===== config.mk =====
export PLATFORM = asap7
export DESIGN_NAME = texture_bilinear_filter
export DESIGN_NICKNAME = d
export VERILOG_FILES = /design/src/rtl/texture_bilinear_filter_pkg.sv /design/src/rtl/texture_lerp8.sv /design/src/rtl/texture_bilinear_filter.sv
export SDC_FILE = /design/constraint.sdc
export NUM_CORES = 2
export LEC_CHECK = 0
export BUFFER_PORTS_ARGS = -buffer_cell BUFx4_ASAP7_75t_R
export CORE_MARGIN = 2.5
export CORE_UTILIZATION = 60
export CORNER = WC
export DETAILED_ROUTE_END_ITERATION = 8
export PLACE_DENSITY = 0.79
export SYNTH_ARGS = -nofsm -noshare
export SYNTH_HDL_FRONTEND = slang
export SYNTH_SLANG_ARGS = --single-unit

===== constraint.sdc =====
# times in ps, capacitances in fF
create_clock -name aclk -period 4790 [get_ports aclk]
set_input_delay 0 -clock aclk [delete_from_list [all_inputs] [get_ports aclk]]
set_output_delay 0 -clock aclk [all_outputs]
set_load 0.5 [all_outputs]

===== src/rtl/texture_bilinear_filter_pkg.sv =====
// ---------------------------------------------------------------------------
// texture_bilinear_filter_pkg
//
// Shared texture definitions for the bilinear filter and its lerp datapath.
//   CHANNEL_WIDTH   : bits per colour channel
//   NUM_CHANNELS    : channels per texel (R, G, B, A)
//   WEIGHT_WIDTH    : Q0.8 interpolation weight width
//   CHANNEL_OFFSET  : LSB position of each channel, index 0 = R ... 3 = A
//   filter_mode_e   : FILTER_NEAREST / FILTER_BILINEAR encodings
// ---------------------------------------------------------------------------
package texture_bilinear_filter_pkg;

    localparam int CHANNEL_WIDTH = 8;
    localparam int NUM_CHANNELS  = 4;
    localparam int WEIGHT_WIDTH  = 8;

    // R at [31:24], G at [23:16], B at [15:8], A at [7:0]
    localparam int CHANNEL_OFFSET [NUM_CHANNELS] = '{24, 16, 8, 0};

    typedef enum logic {
        FILTER_NEAREST  = 1'b0,
        FILTER_BILINEAR = 1'b1
    } filter_mode_e;

endpackage


===== src/rtl/texture_lerp8.sv =====
// ---------------------------------------------------------------------------
// texture_lerp8
//
// Combinational single-channel linear interpolation with rounding:
//   y = (a*(256-w) + b*w + 128) >> 8
// The sum never exceeds 255*256+128, so the result always fits in 8 bits
// and w=0 returns a exactly.
//
// Ports:
//   a, b : channel endpoints
//   w    : Q0.8 weight toward b
//   y    : interpolated channel
// ---------------------------------------------------------------------------
module texture_lerp8
    import texture_bilinear_filter_pkg::*;
(
    input  logic [CHANNEL_WIDTH-1:0] a,
    input  logic [CHANNEL_WIDTH-1:0] b,
    input  logic [WEIGHT_WIDTH-1:0]  w,
    output logic [CHANNEL_WIDTH-1:0] y
);

    localparam int SUM_WIDTH = CHANNEL_WIDTH + WEIGHT_WIDTH + 1;

    logic [WEIGHT_WIDTH:0] w_inv;
    logic [SUM_WIDTH-1:0]  sum;
    logic                  unused_sum_bits;

    assign w_inv = (WEIGHT_WIDTH+1)'(1 << WEIGHT_WIDTH) - {1'b0, w};

    assign sum = SUM_WIDTH'(a) * SUM_WIDTH'(w_inv)
               + SUM_WIDTH'(b) * SUM_WIDTH'(w)
               + SUM_WIDTH'(1 << (WEIGHT_WIDTH - 1));

    assign y = sum[CHANNEL_WIDTH+WEIGHT_WIDTH-1:WEIGHT_WIDTH];

    // Top bit is provably zero; the low byte is the discarded fraction.
    assign unused_sum_bits = ^{sum[SUM_WIDTH-1], sum[WEIGHT_WIDTH-1:0]};

endmodule


===== src/rtl/texture_bilinear_filter.sv =====
// ---------------------------------------------------------------------------
// texture_bilinear_filter
//
// Filters a texel quad from the quad sampler into one RGBA texel.
// Three-stage pipeline, all stages gated by the shared clock enable:
//   S1 : register quad, tag, mode and Q0.8 weights (coord[15:8])
//   S2 : horizontal lerps (top row, bottom row) and nearest selection
//   S3 : vertical lerp or nearest texel into the output register
//
// Handshake: there is no ready. A beat is taken when in_valid=1 on a
// rising aclk edge with ce=1, and leaves on out_* after exactly three
// ce=1 edges. With ce=0 every register (valid, data, tag, mode) holds and
// in_* are ignored. out_texel is meaningful only while out_valid=1.
//
// Ports:
//   aclk, resetn       : clock, asynchronous active-low reset
//   ce                 : pipeline clock enable
//   filterEnable       : 1 = bilinear, 0 = nearest (per beat)
//   in_valid, in_tag   : input beat valid and opaque tag
//   texel00..texel11   : quad at (s,t) = (0,0),(1,0),(0,1),(1,1)
//   texelSubCoordS/T   : Q0.16 position inside the quad
//   out_valid, out_tag : output beat valid and its tag
//   out_texel          : filtered texel
//
// Only PIXEL_WIDTH = 32 (four 8-bit channels) is supported.
// ---------------------------------------------------------------------------
module texture_bilinear_filter
    import texture_bilinear_filter_pkg::*;
#(
    parameter int PIXEL_WIDTH = 32,
    parameter int TAG_WIDTH   = 16
) (
    input  logic                   aclk,
    input  logic                   resetn,
    input  logic                   ce,
    input  logic                   filterEnable,
    input  logic                   in_valid,
    input  logic [TAG_WIDTH-1:0]   in_tag,
    input  logic [PIXEL_WIDTH-1:0] texel00,
    input  logic [PIXEL_WIDTH-1:0] texel01,
    input  logic [PIXEL_WIDTH-1:0] texel10,
    input  logic [PIXEL_WIDTH-1:0] texel11,
    input  logic [15:0]            texelSubCoordS,
    input  logic [15:0]            texelSubCoordT,
    output logic                   out_valid,
    output logic [TAG_WIDTH-1:0]   out_tag,
    output logic [PIXEL_WIDTH-1:0] out_texel
);

    // ---------------- S1 registers ----------------
    logic                    s1_valid;
    logic [TAG_WIDTH-1:0]    s1_tag;
    filter_mode_e            s1_mode;
    logic [WEIGHT_WIDTH-1:0] s1_ws;
    logic [WEIGHT_WIDTH-1:0] s1_wt;
    logic [PIXEL_WIDTH-1:0]  s1_t00;
    logic [PIXEL_WIDTH-1:0]  s1_t01;
    logic [PIXEL_WIDTH-1:0]  s1_t10;
    logic [PIXEL_WIDTH-1:0]  s1_t11;

    // ---------------- S2 registers ----------------
    logic                    s2_valid;
    logic [TAG_WIDTH-1:0]    s2_tag;
    filter_mode_e            s2_mode;
    logic [WEIGHT_WIDTH-1:0] s2_wt;
    logic [PIXEL_WIDTH-1:0]  s2_top;
    logic [PIXEL_WIDTH-1:0]  s2_bot;
    logic [PIXEL_WIDTH-1:0]  s2_near;

    // ---------------- combinational ----------------
    logic [PIXEL_WIDTH-1:0]  top_c;
    logic [PIXEL_WIDTH-1:0]  bot_c;
    logic [PIXEL_WIDTH-1:0]  vert_c;
    logic [PIXEL_WIDTH-1:0]  near_c;
    logic [PIXEL_WIDTH-1:0]  result_c;
    logic [1:0]              near_sel;
    logic                    unused_coord_lsbs;

    // Only the top byte of each coordinate becomes the weight.
    assign unused_coord_lsbs = ^{texelSubCoordS[7:0], texelSubCoordT[7:0]};

    always_ff @(posedge aclk or negedge resetn) begin
        if (!resetn) begin
            s1_valid <= 1'b0;
            s1_tag   <= '0;
            s1_mode  <= FILTER_NEAREST;
            s1_ws    <= '0;
            s1_wt    <= '0;
            s1_t00   <= '0;
            s1_t01   <= '0;
            s1_t10   <= '0;
            s1_t11   <= '0;
        end else if (ce) begin
            s1_valid <= in_valid;
            s1_tag   <= in_tag;
            s1_mode  <= filterEnable ? FILTER_BILINEAR : FILTER_NEAREST;
            s1_ws    <= texelSubCoordS[15:8];
            s1_wt    <= texelSubCoordT[15:8];
            s1_t00   <= texel00;
            s1_t01   <= texel01;
            s1_t10   <= texel10;
            s1_t11   <= texel11;
        end
    end

    // Weight MSBs equal the coordinate MSBs, so they pick the nearest texel.
    assign near_sel = {s1_wt[WEIGHT_WIDTH-1], s1_ws[WEIGHT_WIDTH-1]};

    always_comb begin
        near_c = s1_t00;
        case (near_sel)
            2'b00:   near_c = s1_t00;
            2'b01:   near_c = s1_t01;
            2'b10:   near_c = s1_t10;
            default: near_c = s1_t11;
        endcase
    end

    for (genvar ch = 0; ch < NUM_CHANNELS; ch++) begin : g_chan
        localparam int OFF = CHANNEL_OFFSET[ch];

        texture_lerp8 u_lerp_top (
            .a (s1_t00[OFF +: CHANNEL_WIDTH]),
            .b (s1_t01[OFF +: CHANNEL_WIDTH]),
            .w (s1_ws),
            .y (top_c[OFF +: CHANNEL_WIDTH])
        );

        texture_lerp8 u_lerp_bot (
            .a (s1_t10[OFF +: CHANNEL_WIDTH]),
            .b (s1_t11[OFF +: CHANNEL_WIDTH]),
            .w (s1_ws),
            .y (bot_c[OFF +: CHANNEL_WIDTH])
        );

        texture_lerp8 u_lerp_vert (
            .a (s2_top[OFF +: CHANNEL_WIDTH]),
            .b (s2_bot[OFF +: CHANNEL_WIDTH]),
            .w (s2_wt),
            .y (vert_c[OFF +: CHANNEL_WIDTH])
        );
    end

    always_ff @(posedge aclk or negedge resetn) begin
        if (!resetn) begin
            s2_valid <= 1'b0;
            s2_tag   <= '0;
            s2_mode  <= FILTER_NEAREST;
            s2_wt    <= '0;
            s2_top   <= '0;
            s2_bot   <= '0;
            s2_near  <= '0;
        end else if (ce) begin
            s2_valid <= s1_valid;
            s2_tag   <= s1_tag;
            s2_mode  <= s1_mode;
            s2_wt    <= s1_wt;
            s2_top   <= top_c;
            s2_bot   <= bot_c;
            s2_near  <= near_c;
        end
    end

    // Nearest beats bypass the vertical lerp but still spend the S3 cycle.
    assign result_c = (s2_mode == FILTER_BILINEAR) ? vert_c : s2_near;

    always_ff @(posedge aclk or negedge resetn) begin
        if (!resetn) begin
            out_valid <= 1'b0;
            out_tag   <= '0;
            out_texel <= '0;
        end else if (ce) begin
            out_valid <= s2_valid;
            out_tag   <= s2_tag;
            out_texel <= result_c;
        end
    end

endmodule

# --- Word-level counts from Yosys, hierarchy flattened ---
# Cells that the tools add are included.
# Widths: inputs -> output; s select.
totals:
  reg_bits: 333
  in_bits: 181
  output_inout_bits: 49
  wordCells: 75
op_classes:
  addsub: 26
  mul: 24
  eq_ne: 2
  mux: 3
  reduce_logical: 1
ops:
  columns: ["cell", "n"]
  rows:
  - ["$add 16x16->16", 12]
  - ["$add 16x8->16 const B", 12]
  - ["$mul 8x8->16", 12]
  - ["$mul 8x9->16", 12]
  - ["$pmux 32 s3", 1]
  - ["$mux 32", 1]
  - ["$sub 9x8->9 const A", 2]
  - ["$eq 2x1->1 const B", 1]
  - ["$eq 2x2->1 const B", 1]
  - ["$logic_not 2->1", 1]
  - ["$mux 1", 1]

# --- Logic depth before layout (Yosys ltp) ---
logic_depth:
  depth_word: 5
  depth_mapped: 32

# --- Modules after synthesis ---
# A second synthesis with hierarchy kept.
unflattened:
  hier_cells: 9217
  hier_area_um2: 1039.729
by_module_without_submodules:
  columns: ["module", "instances", "cells_each", "area_each_um2", "seq_area_each_um2"]
  rows:
  - ["texture_lerp8 at g_chan[1].u_lerp_bot ...", 8, 634, 66.864, 0.000]
  - ["texture_bilinear_filter", 1, 1551, 229.868, 126.234]
  - ["texture_lerp8 at g_chan[0].u_lerp_top ...", 2, 647, 68.803, 0.000]
  - ["texture_lerp8 at g_chan[0].u_lerp_bot", 1, 664, 70.378, 0.000]
  - ["texture_lerp8 at g_chan[2].u_lerp_vert", 1, 636, 66.966, 0.000]

# --- Least setup slack after synthesis ---
# No wires, ideal clock.
synth_path:
  path_type: "register to register"
  startpoint: "reg s1_ws[1]"
  endpoint: "reg s2_bot[23]"
  setup_time_ps: 34.7
  arrival_ps: 1621.4
  slack_ps: 3133.9
  path_stages_with_launch: 31
  n_path_buf: 4
  synth_period_minus_slack_ps: 1656.1
  path_cell_list: "DFFASRHQNx1 > BUFx2 > AND3x1 > AND3x1 > AND2x2 > XNOR2x2 > BUFx2 > BUFx3 > BUFx2 > NAND2x1 > XOR2x2 > XNOR2x2 > FAx1 > INVx1 > FAx1 > INVx1 > FAx1 > INVx1 > FAx1 > INVx1 > FAx1 > INVx1 > FAx1 > MAJx2 > MAJx2 > MAJx2 > MAJx2 > MAJx2 > MAJx2 > XOR2x2 > AO21x1"
synth_via:
  elab_chain_len: 4
  elab_cells_between_ends: 5
  cone_classes: "3 x add/sub; 2 x mul"
synth_lines:
  columns: ["item", "line", "text"]
  rows:
  - ["from (decl)", "texture_bilinear_filter.sv:54", "logic [WEIGHT_WIDTH-1:0] s1_ws;"]
  - ["from (signal assigned)", "texture_bilinear_filter.sv:97", "s1_ws <= texelSubCoordS[15:8];"]
  - ["$sub 9x8->9", "texture_lerp8.sv:29", "assign w_inv = (WEIGHT_WIDTH+1)'(1 << WEIGHT_WIDTH) - {1'b0, w};"]
  - ["$mul 8x9->16", "texture_lerp8.sv:31", "assign sum = SUM_WIDTH'(a) * SUM_WIDTH'(w_inv)"]
  - ["$add 16x16->16 *", "texture_lerp8.sv:32", "+ SUM_WIDTH'(b) * SUM_WIDTH'(w)"]
  - ["$add 16x8->16 *", "texture_lerp8.sv:33", "+ SUM_WIDTH'(1 << (WEIGHT_WIDTH - 1));"]
  - ["to (signal assigned)", "texture_bilinear_filter.sv:159", "s2_bot <= bot_c;"]
  - ["to (decl)", "texture_bilinear_filter.sv:67", "logic [PIXEL_WIDTH-1:0] s2_bot;"]
# Every way passes the cells marked *; elsewhere a longest branch is shown, timed or not.
# A chain may end at the register's enable or synchronous reset.

# --- Final worst setup path ---
layout_path:
  startpoint: "reg s2_wt[1]"
  endpoint: "reg out_texel[14]"
layout_via:
  elab_chain_len: 5
  elab_cells_between_ends: 6
  cone_classes: "3 x add/sub; 2 x mul; 1 x mux"
layout_lines:
  columns: ["item", "line", "text"]
  rows:
  - ["from (decl)", "texture_bilinear_filter.sv:65", "logic [WEIGHT_WIDTH-1:0] s2_wt;"]
  - ["from (signal assigned)", "texture_bilinear_filter.sv:157", "s2_wt <= s1_wt;"]
  - ["$sub 9x8->9", "texture_lerp8.sv:29", null]
  - ["$mul 8x9->16", "texture_lerp8.sv:31", null]
  - ["$add 16x16->16 *", "texture_lerp8.sv:32", null]
  - ["$add 16x8->16 *", "texture_lerp8.sv:33", null]
  - ["$mux 32 *", "texture_bilinear_filter.sv:165", "assign result_c = (s2_mode == FILTER_BILINEAR) ? vert_c : s2_near;"]
  - ["to (signal assigned)", "texture_bilinear_filter.sv:175", "out_texel <= result_c;"]
  - ["to (decl)", "texture_bilinear_filter.sv:47", "output logic [PIXEL_WIDTH-1:0] out_texel"]
# Marks and branches as above.

==> qor.yml <==
floorplan:
  dieArea_um2: 2140
  start_util_pct: 60.5
  chipWidth_um: 46.3
  core-area_um2: 1690
  dieHeight_um: 46.3
  num_rows: 152
  pin_count: 230
clock_network:
  tritoncts: "done"
  root_buffer: "BUFx8"
  clkLatencyLatePin_ps: 162
  htreeDepth: 1
  cts_sinks: 333
  cts_buffers: 25
  path_clk_slew_ps: 28
  postCtsSetupBuffers: 0
  clock_path_buffers: 3
  hold_buffers: 732
setup_path:
  worst-path-buf-inv: 7
  cp_slowest_cell: "FAx1"
  path_class: "reg2reg"
  cp_common_cell: "FAx1"
  required_ps: 4903
  slowest_delay_ps: 195
  r2r_end: "out_texel[14]"
  cp_top_family: "adder cells"
  critical_path.max_fanout: 21
  worstReg2RegStart: "s2_wt[1]"
  regToRegSetupSlack_ps: 2912
  critPathArrivalTime_ps: 1991
  ff2ff_path_depth: 26
  worstSetupStartpointType: "flop"
  critPathCaptureType: "flop"
finish:
  stdcell_area_um2: 1100
  area_delta_synth_final_pct: 7.62
  diodes: 0
  drive_gt1_share_pct: 34.4
  fillers: 8297
  fin_nets: 11100
place:
  place_area_um2: 1040
  place_congestion: 0.641
  dpl.hpwl_um: 20300
  io_buffer_count: 213
global_route:
  grt_remaining_overflow: 0
  grt_pass1_vias: 75400
  grt_usage_pct: 15.2
  grt_pass1_wl_um: 41800
  grt_max_degree: 101
drt:
  drt-initial-drc-count: 2142
  drc: 0
  avgRoutedWirePerCell_um: 2.67
  dr_wl_m4_um: 5120
  wl_m2_um: 7630
  firstDrtPassIters: 4
  vias: 80900
  drtAntennaViolNets: 0
  routed_wl_um: 27600
  routed-wl-m3_um: 13700
  vias_per_cell: 7.82
logic_synthesis:
  yosys_warnings: 1
  ys_top_cells_by_area: "FAx1 19%, DFFASRHQNx1 12%, XNOR2x2 9.1%, NOR2x1 8.9%, INVx1 8.0%"
  avgSynthCellArea_um2: 0.112
  yosysUniqueCellTypes: 52
  synth_area_um2: 1020
  synth_cells: 9124
  synthFlopType: "DFFASRHQNx1"
  async_flop_share_pct: 100
  synth_top_area_share_pct: 18.8
  synth_seq_area_share_pct: 12.3
  synth_largest_area_cell: "FAx1"
  ys_ff_latch: 333
timing:
  finalCriticalPeriod_ps: 1878
  fin_skew_ps: 24.6
  drv_slew: 0
  relSlewSlack_pct: 7.59
  setup_viol_count_final: 0
  finalCritPeriodShare_pct: 39.2
  rsz0062_at_grt: "false"
  tightestPinTransition_ps: 296
  fin_setup_tns_ps: 0
  max_freq_mhz: 532
  hold_viol: 0
run:
  cap_violations: 0
min_path:
  hp-class: "in2async"
run_status:
  status: "completed"
==> through the flow <==
stage	hold WS, ps	utilization, %	setup slack, ps	std cells
2_1_floorplan	-28.2	-	3134	9456
3_3_place_gp	-3.12	61.2	2982	9564
3_5_place_dp	-3.57	61.2	2960	9564
4_1_cts	0.215	65.0	2930	10300
5_1_grt	1.22	65.1	2856	10300
6_report	4.70	65.1	2912	10300
==> cell usage in the layout (no fill, tap or decap), drive strengths merged, types with 8 or more instances in the layout <==
| cell | Yosys | final |
|---|---|---|
| OR4 | 80 | 80 |
| NOR3 | 13 | 13 |
| AOI21 | 114 | 114 |
| AND5 | 14 | 14 |
| AO211 | 10 | 10 |
| OA211 | 171 | 171 |
| AO21 | 552 | 552 |
| AOI22 | 8 | 8 |
| XOR2 | 254 | 254 |
| AO32 | 59 | 59 |
| BUF | 639 | 1130 |
| AND2 | 437 | 437 |
| AND4 | 23 | 23 |
| NAND2 | 327 | 327 |
| OAI22 | 22 | 22 |
| AO221 | 33 | 33 |
| AOI221 | 8 | 8 |
| AO222 | 9 | 9 |
| OAI21 | 100 | 100 |
| XNOR2 | 591 | 591 |
| OA33 | 9 | 9 |
| AND3 | 192 | 192 |
| MAJ | 216 | 216 |
| DFFASRHQN | 333 | 333 |
| FA | 942 | 942 |
| OA31 | 17 | 17 |
| OA222 | 13 | 13 |
| OR3 | 360 | 360 |
| OA22 | 12 | 12 |
| OR5 | 16 | 16 |
| INV | 1871 | 1881 |
| NOR2 | 1047 | 1047 |
| AO22 | 69 | 69 |
| AOI211 | 19 | 19 |
| TIEHI | 1 | 333 |
| OA21 | 187 | 187 |
| OR2 | 341 | 341 |
==> worst register-to-register path, stage delays in order (launching register included) <==
cell and delay [ps]:
DFFASRHQNx1 82, BUFx2 81, AND3x1 91, AND3x1 60, AND2x2 90, XOR2x2 122
BUFx2 112, AND2x2 62, FAx1 75, INVx1 32, FAx1 45, INVx1 33
FAx1 67, INVx1 30, FAx1 61, INVx1 31, FAx1 111, INVx1 30
FAx1 195, XOR2x2 90, NAND2x1 32, OR4x1 62, OA211x2 61, OA211x2 58
OR3x1 54, NAND2x1 23, OA211x2 40
==> layout make-up <==
class	instances	area, um^2	area share (%)
timing repair buffer	1100	88.8	8.06
clock buffer	30	8.31	0.754
sequential	333	126	11.5
inverter	1871	82.1	7.45
tap	381	11.1	1.01
multi-input combinational	6280	768	69.7
tie	333	14.6	1.32
clock inverter	15	2.90	0.263
==> sequential cells by signal, indices dropped and copies added (netlist names), 16 cells and up <==
register,cells
out_tag,16
out_texel,32
s1_t00,32
s1_t01,32
s1_t10,32
s1_t11,32
s1_tag,16
s2_bot,32
s2_near,32
s2_tag,16
s2_top,32
==> layer usage <==
metal,part of all wire [%],vias to the layer above,track usage [%]
M7,0,-,0.00513
M6,0.12,0,0.00284
M2,28,44800,32.9
M3,50,7902,31.6
M4,19,717,5.52
M1,-,27400,-
M5,4.0,28,3.64
==> worst max-delay path by stage <==
stage | from | end | cells after the start
floorplan | s1_ws[1] | s2_bot[23] | 30
global placement | s2_wt[1] | out_texel[14] | 26
detailed placement | s2_wt[1] | out_texel[14] | 26
CTS | s2_wt[1] | out_texel[14] | 26
global route | s2_wt[1] | out_texel[14] | 26
finish | s2_wt[1] | out_texel[14] | 26
==> Yosys cell counts, types with 33 or more instances <==
master and count:
BUFx2 609, OA211x2 171, AND3x1 191, AND2x2 437, OR4x1 80, NOR2x1 1047
AO221x1 33, INVx1 1866, XOR2x2 254, XNOR2x2 581, OR3x1 360, AO22x1 69
AOI21x1 114, NAND2x1 326, OR2x2 341, FAx1 942, DFFASRHQNx1 333, OAI21x1 100
OA21x2 187, MAJx2 216, AO21x1 551, AO32x1 59
==> cell families (layout without fill, tap and decap cells) <==
kind of cell,count (synthesis),count (layout),synth area share (%)
fa+ha+maj,1158,1158,21.6
simple gates,2855,2855,24.8
other cells,1,333,0.00427
xor+xnor,845,845,13.3
compound gates,1422,1422,15.4
flops,333,333,12.3
buf+inv,2510,3016,12.7
Power is left out: the tool's default activity adds up to more than one toggle a clock period on the data nets, which glitch-free logic cannot reach.
